`config.mk`:
```
export PLATFORM = asap7
export DESIGN_NAME = add_arbiter
export DESIGN_NICKNAME = d
export VERILOG_FILES = /design/src/rtl/add_arbiter.sv
export SDC_FILE = /design/constraint.sdc
export NUM_CORES = 1
export LEC_CHECK = 0
export BUFFER_PORTS_ARGS = -buffer_cell BUFx3_ASAP7_75t_R
export CORE_ASPECT_RATIO = 1.4
export CORE_MARGIN = 1.2
export CORE_UTILIZATION = 53
export CORNER = WC
export DETAILED_ROUTE_END_ITERATION = 8
export PLACE_DENSITY = 0.92
export SLEW_MARGIN = 20
export SYNTH_ARGS = -nofsm -noshare
export SYNTH_HDL_FRONTEND = slang
export SYNTH_SLANG_ARGS = --single-unit
```
`constraint.sdc`:
```
# times in ps, capacitances in fF
create_clock -name clk -period 768 [get_ports clk]
set_input_delay 153.6 -clock clk [delete_from_list [all_inputs] [get_ports clk]]
set_output_delay 153.6 -clock clk [all_outputs]
set_load 2 [all_outputs]
```
`src/rtl/add_arbiter.sv`:
```
// -----------------------------------------------------------------------------
// add_arbiter
//
// Round-robin arbiter and sequencer that lets N_REQ cores share one 8-bit ADD
// unit. The winner's operands are captured on the grant edge and driven to
// the adder for one EXEC cycle. The adder's result and flags are then
// registered and held for the winner until it acknowledges them.
//
// Ports
//   clk         in   1        system clock, rising edge
//   rst_n       in   1        asynchronous active-low reset
//   req         in   N_REQ    per-requester add request
//   op_a        in   8*N_REQ  packed operand A, requester i at [8i+7:8i]
//   op_b        in   8*N_REQ  packed operand B, same packing as op_a
//   gnt         out  N_REQ    one-hot grant, high for the EXEC cycle only
//   add_a       out  8        operand A to the shared ADD
//   add_b       out  8        operand B to the shared ADD
//   add_result  in   8        combinational sum from the shared ADD
//   add_flags   in   4        ADD status: [0]=Z [1]=S [2]=C [3]=V
//   rsp_valid   out  N_REQ    one-hot response valid
//   rsp_result  out  8        registered sum
//   rsp_flags   out  4        registered flags, same layout as add_flags
//   rsp_ack     in   N_REQ    per-requester response acknowledge
//   busy        out  1        high whenever a transaction is in flight
// -----------------------------------------------------------------------------
`timescale 1ns/1ps

module add_arbiter #(
    parameter int N_REQ = 4
) (
    input  logic               clk,
    input  logic               rst_n,
    input  logic [N_REQ-1:0]   req,
    input  logic [8*N_REQ-1:0] op_a,
    input  logic [8*N_REQ-1:0] op_b,
    output logic [N_REQ-1:0]   gnt,
    output logic [7:0]         add_a,
    output logic [7:0]         add_b,
    input  logic [7:0]         add_result,
    input  logic [3:0]         add_flags,
    output logic [N_REQ-1:0]   rsp_valid,
    output logic [7:0]         rsp_result,
    output logic [3:0]         rsp_flags,
    input  logic [N_REQ-1:0]   rsp_ack,
    output logic               busy
);

    localparam int IDX_W = (N_REQ > 1) ? $clog2(N_REQ) : 1;

    typedef enum logic [1:0] {
        S_IDLE = 2'd0,
        S_EXEC = 2'd1,
        S_RESP = 2'd2
    } state_e;

    // -------------------------------------------------------------------------
    // State
    // -------------------------------------------------------------------------
    state_e             state_q,      state_d;
    logic [IDX_W-1:0]   last_q,       last_d;     // lowest-priority requester
    logic [IDX_W-1:0]   win_q,        win_d;      // requester being served
    logic [N_REQ-1:0]   gnt_q,        gnt_d;
    logic [N_REQ-1:0]   rsp_valid_q,  rsp_valid_d;
    logic [7:0]         add_a_q,      add_a_d;
    logic [7:0]         add_b_q,      add_b_d;
    logic [7:0]         result_q,     result_d;
    logic [3:0]         flags_q,      flags_d;

    // -------------------------------------------------------------------------
    // Round-robin pick: scan from last_q+1 upward with wrap-around, so the
    // previous winner is considered last. Only consumed in IDLE.
    // -------------------------------------------------------------------------
    logic               pick_found;
    logic [IDX_W-1:0]   pick_idx;

    always_comb begin
        int               cand;
        logic [IDX_W-1:0] cand_idx;
        // NOTE: every variable written in a combinational block gets a default
        // first; a path that leaves one unassigned would infer a latch.
        pick_found = 1'b0;
        pick_idx   = '0;
        cand       = 0;
        cand_idx   = '0;
        for (int k = 1; k <= N_REQ; k++) begin
            cand     = (int'(last_q) + k) % N_REQ;
            cand_idx = IDX_W'(cand);
            if (!pick_found && req[cand_idx]) begin
                pick_found = 1'b1;
                pick_idx   = cand_idx;
            end
        end
    end

    // -------------------------------------------------------------------------
    // Next-state and datapath load logic
    // -------------------------------------------------------------------------
    always_comb begin
        state_d     = state_q;
        last_d      = last_q;
        win_d       = win_q;
        gnt_d       = gnt_q;
        rsp_valid_d = rsp_valid_q;
        add_a_d     = add_a_q;
        add_b_d     = add_b_q;
        result_d    = result_q;
        flags_d     = flags_q;

        unique case (state_q)
            S_IDLE: begin
                // Operands are captured here, so anything the requester does
                // to req/op_* during EXEC cannot disturb the add.
                if (pick_found) begin
                    win_d           = pick_idx;
                    add_a_d         = op_a[8*pick_idx +: 8];
                    add_b_d         = op_b[8*pick_idx +: 8];
                    gnt_d           = '0;
                    gnt_d[pick_idx] = 1'b1;
                    state_d         = S_EXEC;
                end
            end

            S_EXEC: begin
                // The adder is combinational; its output has settled on
                // add_a_q/add_b_q by the end of this single cycle.
                result_d           = add_result;
                flags_d            = add_flags;
                rsp_valid_d        = '0;
                rsp_valid_d[win_q] = 1'b1;
                gnt_d              = '0;
                state_d            = S_RESP;
            end

            S_RESP: begin
                // Only the winner's ack closes the transaction. The return to
                // IDLE takes a full cycle, so a req seen on this same edge is
                // arbitrated on the next one with last_q already updated.
                if (rsp_ack[win_q]) begin
                    rsp_valid_d = '0;
                    last_d      = win_q;
                    state_d     = S_IDLE;
                end
            end

            default: begin
                state_d     = S_IDLE;
                gnt_d       = '0;
                rsp_valid_d = '0;
            end
        endcase
    end

    // -------------------------------------------------------------------------
    // Registers
    // -------------------------------------------------------------------------
    always_ff @(posedge clk or negedge rst_n) begin
        if (!rst_n) begin
            state_q     <= S_IDLE;
            last_q      <= IDX_W'(N_REQ - 1);   // requester 0 wins first
            win_q       <= '0;
            gnt_q       <= '0;
            rsp_valid_q <= '0;
            add_a_q     <= '0;
            add_b_q     <= '0;
            result_q    <= '0;
            flags_q     <= '0;
        end else begin
            // NOTE: sequential state uses non-blocking assignments so every
            // register samples the pre-edge value of every other register.
            state_q     <= state_d;
            last_q      <= last_d;
            win_q       <= win_d;
            gnt_q       <= gnt_d;
            rsp_valid_q <= rsp_valid_d;
            add_a_q     <= add_a_d;
            add_b_q     <= add_b_d;
            result_q    <= result_d;
            flags_q     <= flags_d;
        end
    end

    // -------------------------------------------------------------------------
    // Outputs
    // -------------------------------------------------------------------------
    assign gnt        = gnt_q;
    assign rsp_valid  = rsp_valid_q;
    assign add_a      = add_a_q;
    assign add_b      = add_b_q;
    assign rsp_result = result_q;
    assign rsp_flags  = flags_q;
    assign busy       = (state_q != S_IDLE);

endmodule

```
==> metrics.md, run 1 <==
| Metric | Value |
|---|---|
| Status | `finished, final reports clean` |
| Global Route M2 Usage | `18.81%` |
| PostCTS Resize Cnt | `0` |
| Achievable Freq | `1834 MHz` |
| Proportion of layout cells with a drive suffix above 1 | `42.82%` |
| Design Power | `0.0003245 W` |
| Die span in x | `9.449 um` |
| Critical path arrival | `602 ps` |
| Total congestion overflow | `0` |
| Worst hold path class | `flip-flop to flip-flop` |
| Vias/cell | `6.301` |
| Post-synthesis cell count | `269` |
| Flop pwr share | `32.5%` |
| Final period demand of the worst path | `545.2 ps` |
| Root Driver | `BUFx2` |
| Reg2reg end | `add_a[1]` |
| M3 Use GR | `18.26%` |
| Final Max Tran Viols | `0` |
| LEAKAGE | `483.9 nW` |
| Slack of the critical path | `222.8 ps` |
| Clk pwr share | `7.7%` |
| Combinational share of power | `59.8%` |
| Initial Util | `56.01%` |
| Netlist cell types | `29` |
| Crit Path Category | `flip-flop to flip-flop` |
| Syn. warnings | `1` |
| Most common cell after layout, fill and taps aside | `BUFx3` |
| Internal power | `0.0001964 W` |
| VDD IR-drop max | `1.856 mV` |
| Worst slew pin tran | `209.7 ps` |
| Number of fill cells | `345` |
| Max-Cap Viols | `0` |
| Fin crit share | `70.98%` |
| Core Footprint | `65.83 um^2` |
| Most frequent cells in the layout | `BUFx3, INVx1, DFFASRHQNx1, TIEHIx1, AO21x1` |
| Clock latency at the later pin of the worst-skew pair | `80 ps` |
| Register area | `15.92 um^2` |
| Vias in the first global route | `3143` |
| Yosys reg bits | `42` |
| Hold Crit Endpoint | `add_a[6]` |
| R2R cell count | `6` |
| Ports | `123` |
| Post-CTS setup buffers | `0` |
| Setup_tns | `0 ps` |
| Post-DP HPWL | `716.7 um` |
| CTS clk-pin slew, worst paths | `60 ps` |
| Worst Min Path Start | `add_a[6]` |
| Most common flop cell mapped by yosys | `DFFASRHQNx1` |
| Inserted Clock Buffers | `5` |
| Worst EP required | `825 ps` |
| Port Buf Inserts | `122` |
| Clk sinks | `42` |
| Clk_skew | `7.852 ps` |
| Synthesized area | `36.87 um^2` |
| Largest net degree at the start of global routing | `43` |
| RSZ-0062 raised after global routing | `no` |
| Hold buffer count at cts | `0` |
| Row Count | `35` |
| Multi-input logic area | `16.80 um^2` |
| Switching share of power | `39.31%` |
| Final layout net count | `504` |
| Worst-path fanout max | `20` |
| Crit end category | `flip-flop` |
| Bufs on Longest Clock Path | `2` |
| Global-route wire length before repair | `1.427 mm` |
| Avg WL per Cell | `1.811 um` |
| Initial DRC count | `82` |
| ANT cells | `0` |
| DRT antenna net count | `0` |
| RePlAce Congestion | `0.5394` |
| DR DRC count | `0` |
| FF-to-FF Start | `last_q[1]` |
| Worst hold slack | `83.00 ps` |
| Busiest grt layer | `M2` |
| DP Worst Slack | `200.6 ps` |
| DRT Pass-1 Iters | `4` |
| GRT Overall Usage | `9.440%` |
| Area of placed instances | `49.53 um^2` |
| DR vias | `3075` |
| Post-synthesis sequential area ratio | `43.18%` |
| Max_slew headroom | `34.46%` |
| Final Hold Viols | `0` |
| H-tree levels | `2` |
| R2r setup slk | `223 ps` |
| Avg Inst Size Synth | `0.1371 um^2` |
| Worst Hold Depth | `1` |
| Die area | `115.9 um^2` |
| Die Ht | `12.27 um` |
| M4 GRT Util | `4.888%` |
| Async S/R FF share, synth | `100.0%` |
| Area Overhead vs Synth | `35.98%` |
| Final Cell Area | `50.14 um^2` |
| Crit path launch type | `flip-flop` |
| TritonCTS clock tree | `built` |
| Net Sw Power | `0.0001276 W` |
| Final Routed Wirelength | `884 um` |
| PwrDens | `6472 nW/um^2` |
| # setup viols final | `0` |
cell usage after synthesis (2+ instances only):
cell type,n,area (um^2)
INVx1,44,1.925
DFFASRHQNx1,42,15.92
AO21x1,30,2.624
AND2x2,19,1.662
AND4x1,16,1.633
NOR2x1,16,1.400
BUFx2,14,1.021
OA22x2,14,2.041
AO221x1,13,1.895
NAND2x1,9,0.7873
OA21x2,8,0.8165
AO32x1,7,0.8165
BUFx3,7,0.6124
AOI21x1,5,0.5832
AOI221x1,3,0.6124
AOI22x1,3,0.4374
BUFx6f,3,0.4374
AO22x1,2,0.2624
INVx2,2,0.1166
OA211x2,2,0.2333
OR3x1,2,0.1750
logic make-up after synthesis:
family	share of synthesized area, %
AOI/OAI and AO/OA	28.31
buffers and inverters	11.15
DFF	43.18
other	0.1186
and+or+nand+nor	17.24
flip-flops by register name (all words and copies together), names as in the netlist:
register	flops
add_b	8
last_q	2
rsp_result	8
rsp_valid	4
gnt	4
win_q	2
add_a	8
state_q	2
rsp_flags	4
power by group through the flow:
stage | logic [W] | clock network [W] | registers, W
finish | 0.000194 | 0.0000250 | 0.000105
global placement | 0.000192 | 0 | 0.000106
global route | 0.000205 | 0.0000268 | 0.000107
floorplan | 0.000155 | 0 | 0.000102
CTS | 0.000195 | 0.0000253 | 0.000105
detailed placement | 0.000195 | 0 | 0.000107
critical path, cell delays in order (launching register included):
cell and delay, ps:
DFFASRHQNx1 147, NAND2x1 40, OA21x2 37, OA22x2 76, AND3x1 114, AO221x1 70, OA22x2 35
layout make-up:
cell class | count | area share [%]
multi-input combinational | 156 | 33.50
sequential | 42 | 31.75
timing repair buffer | 125 | 21.72
inverter | 46 | 4.071
tap | 70 | 4.071
tie | 42 | 3.664
clock buffer | 6 | 1.076
clock inverter | 1 | 0.1454
through the flow:
step | utilization (%) | std cells
floorplan | - | 310
global placement | 75.24 | 481
detailed placement | 75.24 | 481
CTS | 76.17 | 488
global route | 76.17 | 488
finish | 76.17 | 488
per-layer routing:
metal	wire length [um]	vias up
M7	0	-
M6	0	0
M5	77	0
M4	127	55
M3	407	239
M2	271	1596
M1	-	1185
worst max-delay path by stage:
stage,endpoint,slack (ps),startpoint,cells past startpoint
2_1_floorplan,add_a[1],298,req[3],8
4_1_cts,add_a[1],227,last_q[1],6
6_report,add_a[1],223,last_q[1],6
5_1_grt,add_a[1],207,last_q[1],6
3_3_place_gp,add_b[6],208,req[1],7
3_5_place_dp,add_a[1],201,req[1],7
No activity file was read; power rests on OpenSTA's default activity.
==> run 2, diff against run 1 <==
--- a/config.mk
+++ b/config.mk
@@ -8,10 +8,10 @@
 export BUFFER_PORTS_ARGS = -buffer_cell BUFx3_ASAP7_75t_R
 export CORE_ASPECT_RATIO = 1.4
 export CORE_MARGIN = 1.2
-export CORE_UTILIZATION = 53
+export CORE_UTILIZATION = 50
 export CORNER = WC
 export DETAILED_ROUTE_END_ITERATION = 8
-export PLACE_DENSITY = 0.92
+export PLACE_DENSITY = 0.88
 export SLEW_MARGIN = 20
 export SYNTH_ARGS = -nofsm -noshare
 export SYNTH_HDL_FRONTEND = slang
==> constraint.sdc (replaced) <==
# times in ps, capacitances in fF
create_clock -name clk -period 562 [get_ports clk]
set_input_delay 112.4 -clock clk [delete_from_list [all_inputs] [get_ports clk]]
set_output_delay 112.4 -clock clk [all_outputs]
set_load 2 [all_outputs]
==> run 2 against run 1 <==
  * First-iteration DRC count decreased by 57%
  * Clock skew is 1.2 ps higher
  * Final cell count grew 1.4%
  * Global-route usage decreased by 0.35 points
  * Sequential power increased by 36%
  * Via count rose by 0.91%
  * Critical path type unchanged
==> metrics.md, run 2 (synthesized netlist as in run 1, its figures left out) <==
| Metric | Value |
|---|---|
| Post-CTS setup buffers | `0` |
| Switching share of power | `39.29%` |
| Final Hold Viols | `0` |
| Status | `finished, final reports clean` |
| Max-Cap Viols | `0` |
| DRT Pass-1 Iters | `4` |
| Crit end category | `flip-flop` |
| Clk_skew | `9.043 ps` |
| Largest net degree at the start of global routing | `43` |
| Achievable Freq | `1927 MHz` |
| Worst slew pin tran | `200.6 ps` |
| Die Ht | `12.56 um` |
| Max_slew headroom | `37.32%` |
| Internal power | `0.0002691 W` |
| Reg2reg end | `add_b[5]` |
| Global-route wire length before repair | `1.431 mm` |
| Delay-heaviest family, CP | `compound AO/OA/AOI/OAI gates` |
| RePlAce Congestion | `0.5250` |
| DRT antenna net count | `0` |
| Die span in x | `9.657 um` |
| CP Cell Sequence | `OA211x2, NOR3x1, AND3x1, AO221x1, OA22x2` |
| Root Driver | `BUFx2` |
| # setup viols final | `0` |
| Post-DP HPWL | `723.8 um` |
| Initial Util | `51.39%` |
| CP max-delay cell | `DFFASRHQNx1` |
| PwrDens | `8801 nW/um^2` |
| Clock latency at the later pin of the worst-skew pair | `82 ps` |
| ANT cells | `0` |
| Vias/cell | `6.269` |
| Final Routed Wirelength | `881 um` |
| Row Count | `37` |
| Initial DRC count | `35` |
| Buf/Inv on CP | `0` |
| Proportion of layout cells with a drive suffix above 1 | `43.23%` |
| Clk sinks | `42` |
| Critical path arrival | `574 ps` |
| Final Max Tran Viols | `0` |
| Fin crit share | `92.34%` |
| Final period demand of the worst path | `519.0 ps` |
| RSZ-0062 raised after global routing | `no` |
| Combinational share of power | `60.6%` |
| Inserted Clock Buffers | `5` |
| Total congestion overflow | `0` |
| Clk pwr share | `7.1%` |
| Net Sw Power | `0.0001745 W` |
| Flop pwr share | `32.3%` |
| Area Overhead vs Synth | `36.85%` |
| Design Power | `0.0004441 W` |
| CTS clk-pin slew, worst paths | `57 ps` |
| FF-to-FF Start | `last_q[0]` |
| R2r setup slk | `43 ps` |
| Final layout net count | `506` |
| DR DRC count | `0` |
| Core Footprint | `71.75 um^2` |
| Worst hold path class | `primary input to async pin` |
| Worst-path fanout max | `14` |
| Most frequent cells in the layout | `BUFx3, INVx1, DFFASRHQNx1, TIEHIx1, AO21x1` |
| Most common cell after layout, fill and taps aside | `BUFx3` |
| DR vias | `3103` |
| Crit path launch type | `flip-flop` |
| Setup_tns | `0 ps` |
| Hold buffer count at cts | `0` |
| GRT Overall Usage | `9.086%` |
| VDD IR-drop max | `2.179 mV` |
| Worst EP required | `617 ps` |
| Ports | `123` |
| CP max stage delay | `135 ps` |
| R2R cell count | `5` |
| Crit Path Category | `flip-flop to flip-flop` |
| LEAKAGE | `486.8 nW` |
| PostCTS Resize Cnt | `0` |
| Vias in the first global route | `3117` |
| Port Buf Inserts | `122` |
| Die area | `121.3 um^2` |
| H-tree levels | `2` |
| TritonCTS clock tree | `built` |
| Bufs on Longest Clock Path | `2` |
| Avg WL per Cell | `1.780 um` |
## run 2: changes by cell type in the layout (fill, tap and decap cells not counted)
cell,delta
BUFx3,+1
BUFx2,+2
BUFx6f,+1
BUFx8,-1
## run 2: worst reg2reg max path, stage by stage (launching register included)
cell         delay, ps
DFFASRHQNx1        135
OA211x2             86
NOR3x1              51
AND3x1             111
AO221x1             74
OA22x2              34
## run 2: cell type report
cell class                 count  area [um^2]
fill                         385        21.29
multi-input combinational    156        16.80
sequential                    42        15.92
timing repair buffer         127        11.12
tap                           74        2.158
inverter                      46        2.041
tie                           42        1.837
clock buffer                   7       0.5103
clock inverter                 1      0.07290
## run 2: power by group through the flow
stage	logic (W)	clock network [W]	registers, W
finish	0.000269	0.0000316	0.000143
global route	0.000284	0.0000339	0.000146
CTS	0.000271	0.0000323	0.000144
detailed placement	0.000270	0	0.000146
global placement	0.000266	0	0.000145
floorplan	0.000212	0	0.000140
## run 2: metal layers
layer / vias up / track usage, % / wire length, um
M7: - / 0 / 0
M6: 0 / 0 / 0
M5: 0 / 4.284 / 59
M4: 60 / 5.421 / 134
M3: 243 / 18.00 / 419
M2: 1610 / 17.08 / 267
M1: 1190 / - / -
## run 2: through the flow
stage | util [%] | std cells | hold slack (ps) | area, um^2 | worst slack [ps]
4_1_cts | 70.33 | 495 | 46.69 | 50.46 | 44.99
6_report | 70.33 | 495 | 47.94 | 50.46 | 43.02
5_1_grt | 70.33 | 495 | 42.93 | 50.46 | 27.01
3_3_place_gp | 69.52 | 487 | 83.23 | 49.88 | 51.61
3_5_place_dp | 69.52 | 487 | 84.55 | 49.88 | 45.34
2_1_floorplan | - | 310 | 69.56 | 38.67 | 113.1
## run 2: how the worst max path moves through the flow
stage,start,to,slack [ps],depth (start not counted)
final,last_q[0],add_b[5],43,5
after CTS,last_q[0],add_b[5],45,5
after floorplan,last_q[0],add_a[1],113,7
after global placement,req[3],add_a[0],52,7
after detailed placement,req[3],add_b[4],45,7
after global routing,last_q[1],add_b[5],27,6
==> run 3, diff against run 2 <==
--- a/config.mk
+++ b/config.mk
@@ -7,7 +7,7 @@
 export LEC_CHECK = 0
 export BUFFER_PORTS_ARGS = -buffer_cell BUFx3_ASAP7_75t_R
 export CORE_ASPECT_RATIO = 1.4
-export CORE_MARGIN = 1.2
+export CORE_MARGIN = 2
 export CORE_UTILIZATION = 50
 export CORNER = WC
 export DETAILED_ROUTE_END_ITERATION = 8
==> run 3 against run 2 <==
  * Final cell count is 0.40% higher
  * Power up 0.16%
  * Critical path depth is 1 higher
  * Critical path type unchanged
  * Largest cell class unchanged
  * Largest power group unchanged
==> metrics.md, run 3 (synthesized netlist as in run 1, its figures left out) <==
| Metric | Value |
|---|---|
| Status | `finished, final reports clean` |
| Most frequent cells in the layout | `BUFx3, INVx1, DFFASRHQNx1, TIEHIx1, AO21x1` |
| Critical path arrival | `580 ps` |
| Initial Util | `51.39%` |
| Worst slew pin tran | `198.1 ps` |
| Final Max Tran Viols | `0` |
| Row Count | `37` |
| Largest net degree at the start of global routing | `43` |
| RSZ-0062 raised after global routing | `no` |
| Crit end category | `flip-flop` |
| Switching share of power | `39.66%` |
| Core Footprint | `71.75 um^2` |
| ANT cells | `0` |
| Worst Hold Depth | `2` |
| Clk sinks | `42` |
| CTS clk-pin slew, worst paths | `60 ps` |
| Total stage count of the critical path | `6` |
| H-tree levels | `2` |
| Max-Cap Viols | `0` |
| Port Buf Inserts | `122` |
| Post-CTS setup buffers | `0` |
| Initial DRC count | `92` |
| DR DRC count | `0` |
| Global-route wire length before repair | `1.503 mm` |
| Hold buffer count at cts | `0` |
| Achievable Freq | `1908 MHz` |
| Root Driver | `BUFx2` |
| Die span in x | `11.26 um` |
| TritonCTS clock tree | `built` |
| Final Hold Viols | `0` |
| DRT antenna net count | `0` |
| Total congestion overflow | `0` |
| RePlAce Congestion | `0.5461` |
| Die Ht | `14.16 um` |
| Post-DP HPWL | `817.3 um` |
| Clk pwr share | `7.3%` |
| CP max-delay cell | `DFFASRHQNx1` |
| Worst hold path class | `primary input to flip-flop` |
| CP max stage delay | `148 ps` |
| Vias/cell | `6.221` |
| Proportion of layout cells with a drive suffix above 1 | `43.50%` |
| PostCTS Resize Cnt | `0` |
| CP Cell Sequence | `INVx2, AO21x1, AO21x1, AND3x1, AO221x1, OA22x2` |
| VDD IR-drop max | `2.170 mV` |
| Die area | `159.4 um^2` |
| Combinational share of power | `60.3%` |
| Vias in the first global route | `3077` |
| LEAKAGE | `486.8 nW` |
| R2R cell count | `6` |
| Final period demand of the worst path | `524.0 ps` |
| Flop pwr share | `32.4%` |
| Most common cell after layout, fill and taps aside | `BUFx3` |
| Worst-path fanout max | `14` |
| Worst EP required | `618 ps` |
| PwrDens | `8802 nW/um^2` |
| Critical path's most frequent cell | `AO21x1` |
| Crit path launch type | `flip-flop` |
| Clock latency at the later pin of the worst-skew pair | `82 ps` |
| Ports | `123` |
| Internal power | `0.0002679 W` |
| M4 wire length | `180 um` |
| Buf/Inv on CP | `1` |
| GRT Overall Usage | `7.353%` |
| Final layout net count | `508` |
| Fin crit share | `93.25%` |
| Wire length on M3 | `440 um` |
| # setup viols final | `0` |
| Area Overhead vs Synth | `37.05%` |
| Net Sw Power | `0.0001764 W` |
| Delay-heaviest family, CP | `compound AO/OA/AOI/OAI gates` |
| Final Cell Area | `50.53 um^2` |
| DRT M2 WL | `281 um` |
| Number of fill cells | `406` |
| Crit Path Category | `flip-flop to flip-flop` |
| Final Routed Wirelength | `973 um` |
| Avg WL per Cell | `1.958 um` |
| Area of placed instances | `49.94 um^2` |
| Inserted Clock Buffers | `5` |
| Worst hold slack | `47.80 ps` |
| Bufs on Longest Clock Path | `2` |
| Setup_tns | `0 ps` |
| DRT Pass-1 Iters | `5` |
| Max_slew headroom | `38.09%` |
| DR vias | `3092` |
| Clk_skew | `8.531 ps` |
run 3: cell types whose count changed in the layout (fill, tap and decap cells not counted):
cell    change
INVx4       +1
BUFx6f      -1
BUFx3       -1
BUFx2       +3
run 3: final timing paths:
check | end | slack, ps | start
setup / recovery | add_a[0] | 38 | last_q[1]
hold / removal | rsp_result[7] | 48 | add_result[7]
setup reg to reg | add_a[0] | 38 | last_q[1]
hold reg to reg | add_a[7] | 81 | add_a[7]
max in group asynchronous | last_q[1] | 417 | rst_n
min in group asynchronous | rsp_valid[0] | 49 | rst_n
run 3: final cells by class:
type,count,area (um^2),share of cell area (%)
Multi-Input combinational cell,156,16.80,33.24
Sequential cell,42,15.92,31.51
Timing Repair Buffer,129,11.18,22.13
Tap cell,74,2.158,4.270
Inverter,46,2.041,4.039
Tie cell,42,1.837,3.635
Clock buffer,6,0.4374,0.8656
Clock inverter,2,0.1604,0.3174
run 3: power groups by stage:
stage / Sequential, W / Clock [W] / Combinational (W)
floorplan: 0.000140 / 0 / 0.000212
global placement: 0.000146 / 0 / 0.000267
global route: 0.000146 / 0.0000352 / 0.000285
CTS: 0.000144 / 0.0000331 / 0.000271
finish: 0.000144 / 0.0000326 / 0.000268
detailed placement: 0.000146 / 0 / 0.000270
run 3: layer usage:
metal	global-route usage (%)	up-vias	share of wire (%)
M1	-	1194	-
M2	12.47	1583	29
M3	14.62	254	45
M4	6.285	61	18
M5	2.927	0	7.3
M6	0	0	0
M7	0	-	0
run 3: worst reg2reg max path: stages (launching register included):
cell,delay (ps)
DFFASRHQNx1,148
INVx2,26
AO21x1,31
AO21x1,72
AND3x1,116
AO221x1,71
OA22x2,34
run 3: metrics by stage:
| step | utilization, % | worst slack, ps | instances | power, W |
|---|---|---|---|---|
| final | 70.43 | 37.96 | 497 | 0.0004448 |
| after global routing | 70.43 | 22.00 | 497 | 0.0004659 |
| after CTS | 70.43 | 41.86 | 497 | 0.0004486 |
| after detailed placement | 69.60 | 45.75 | 489 | 0.0004166 |
| after global placement | 69.60 | 53.32 | 489 | 0.0004122 |
| after floorplan | - | 113.1 | 310 | 0.0003512 |
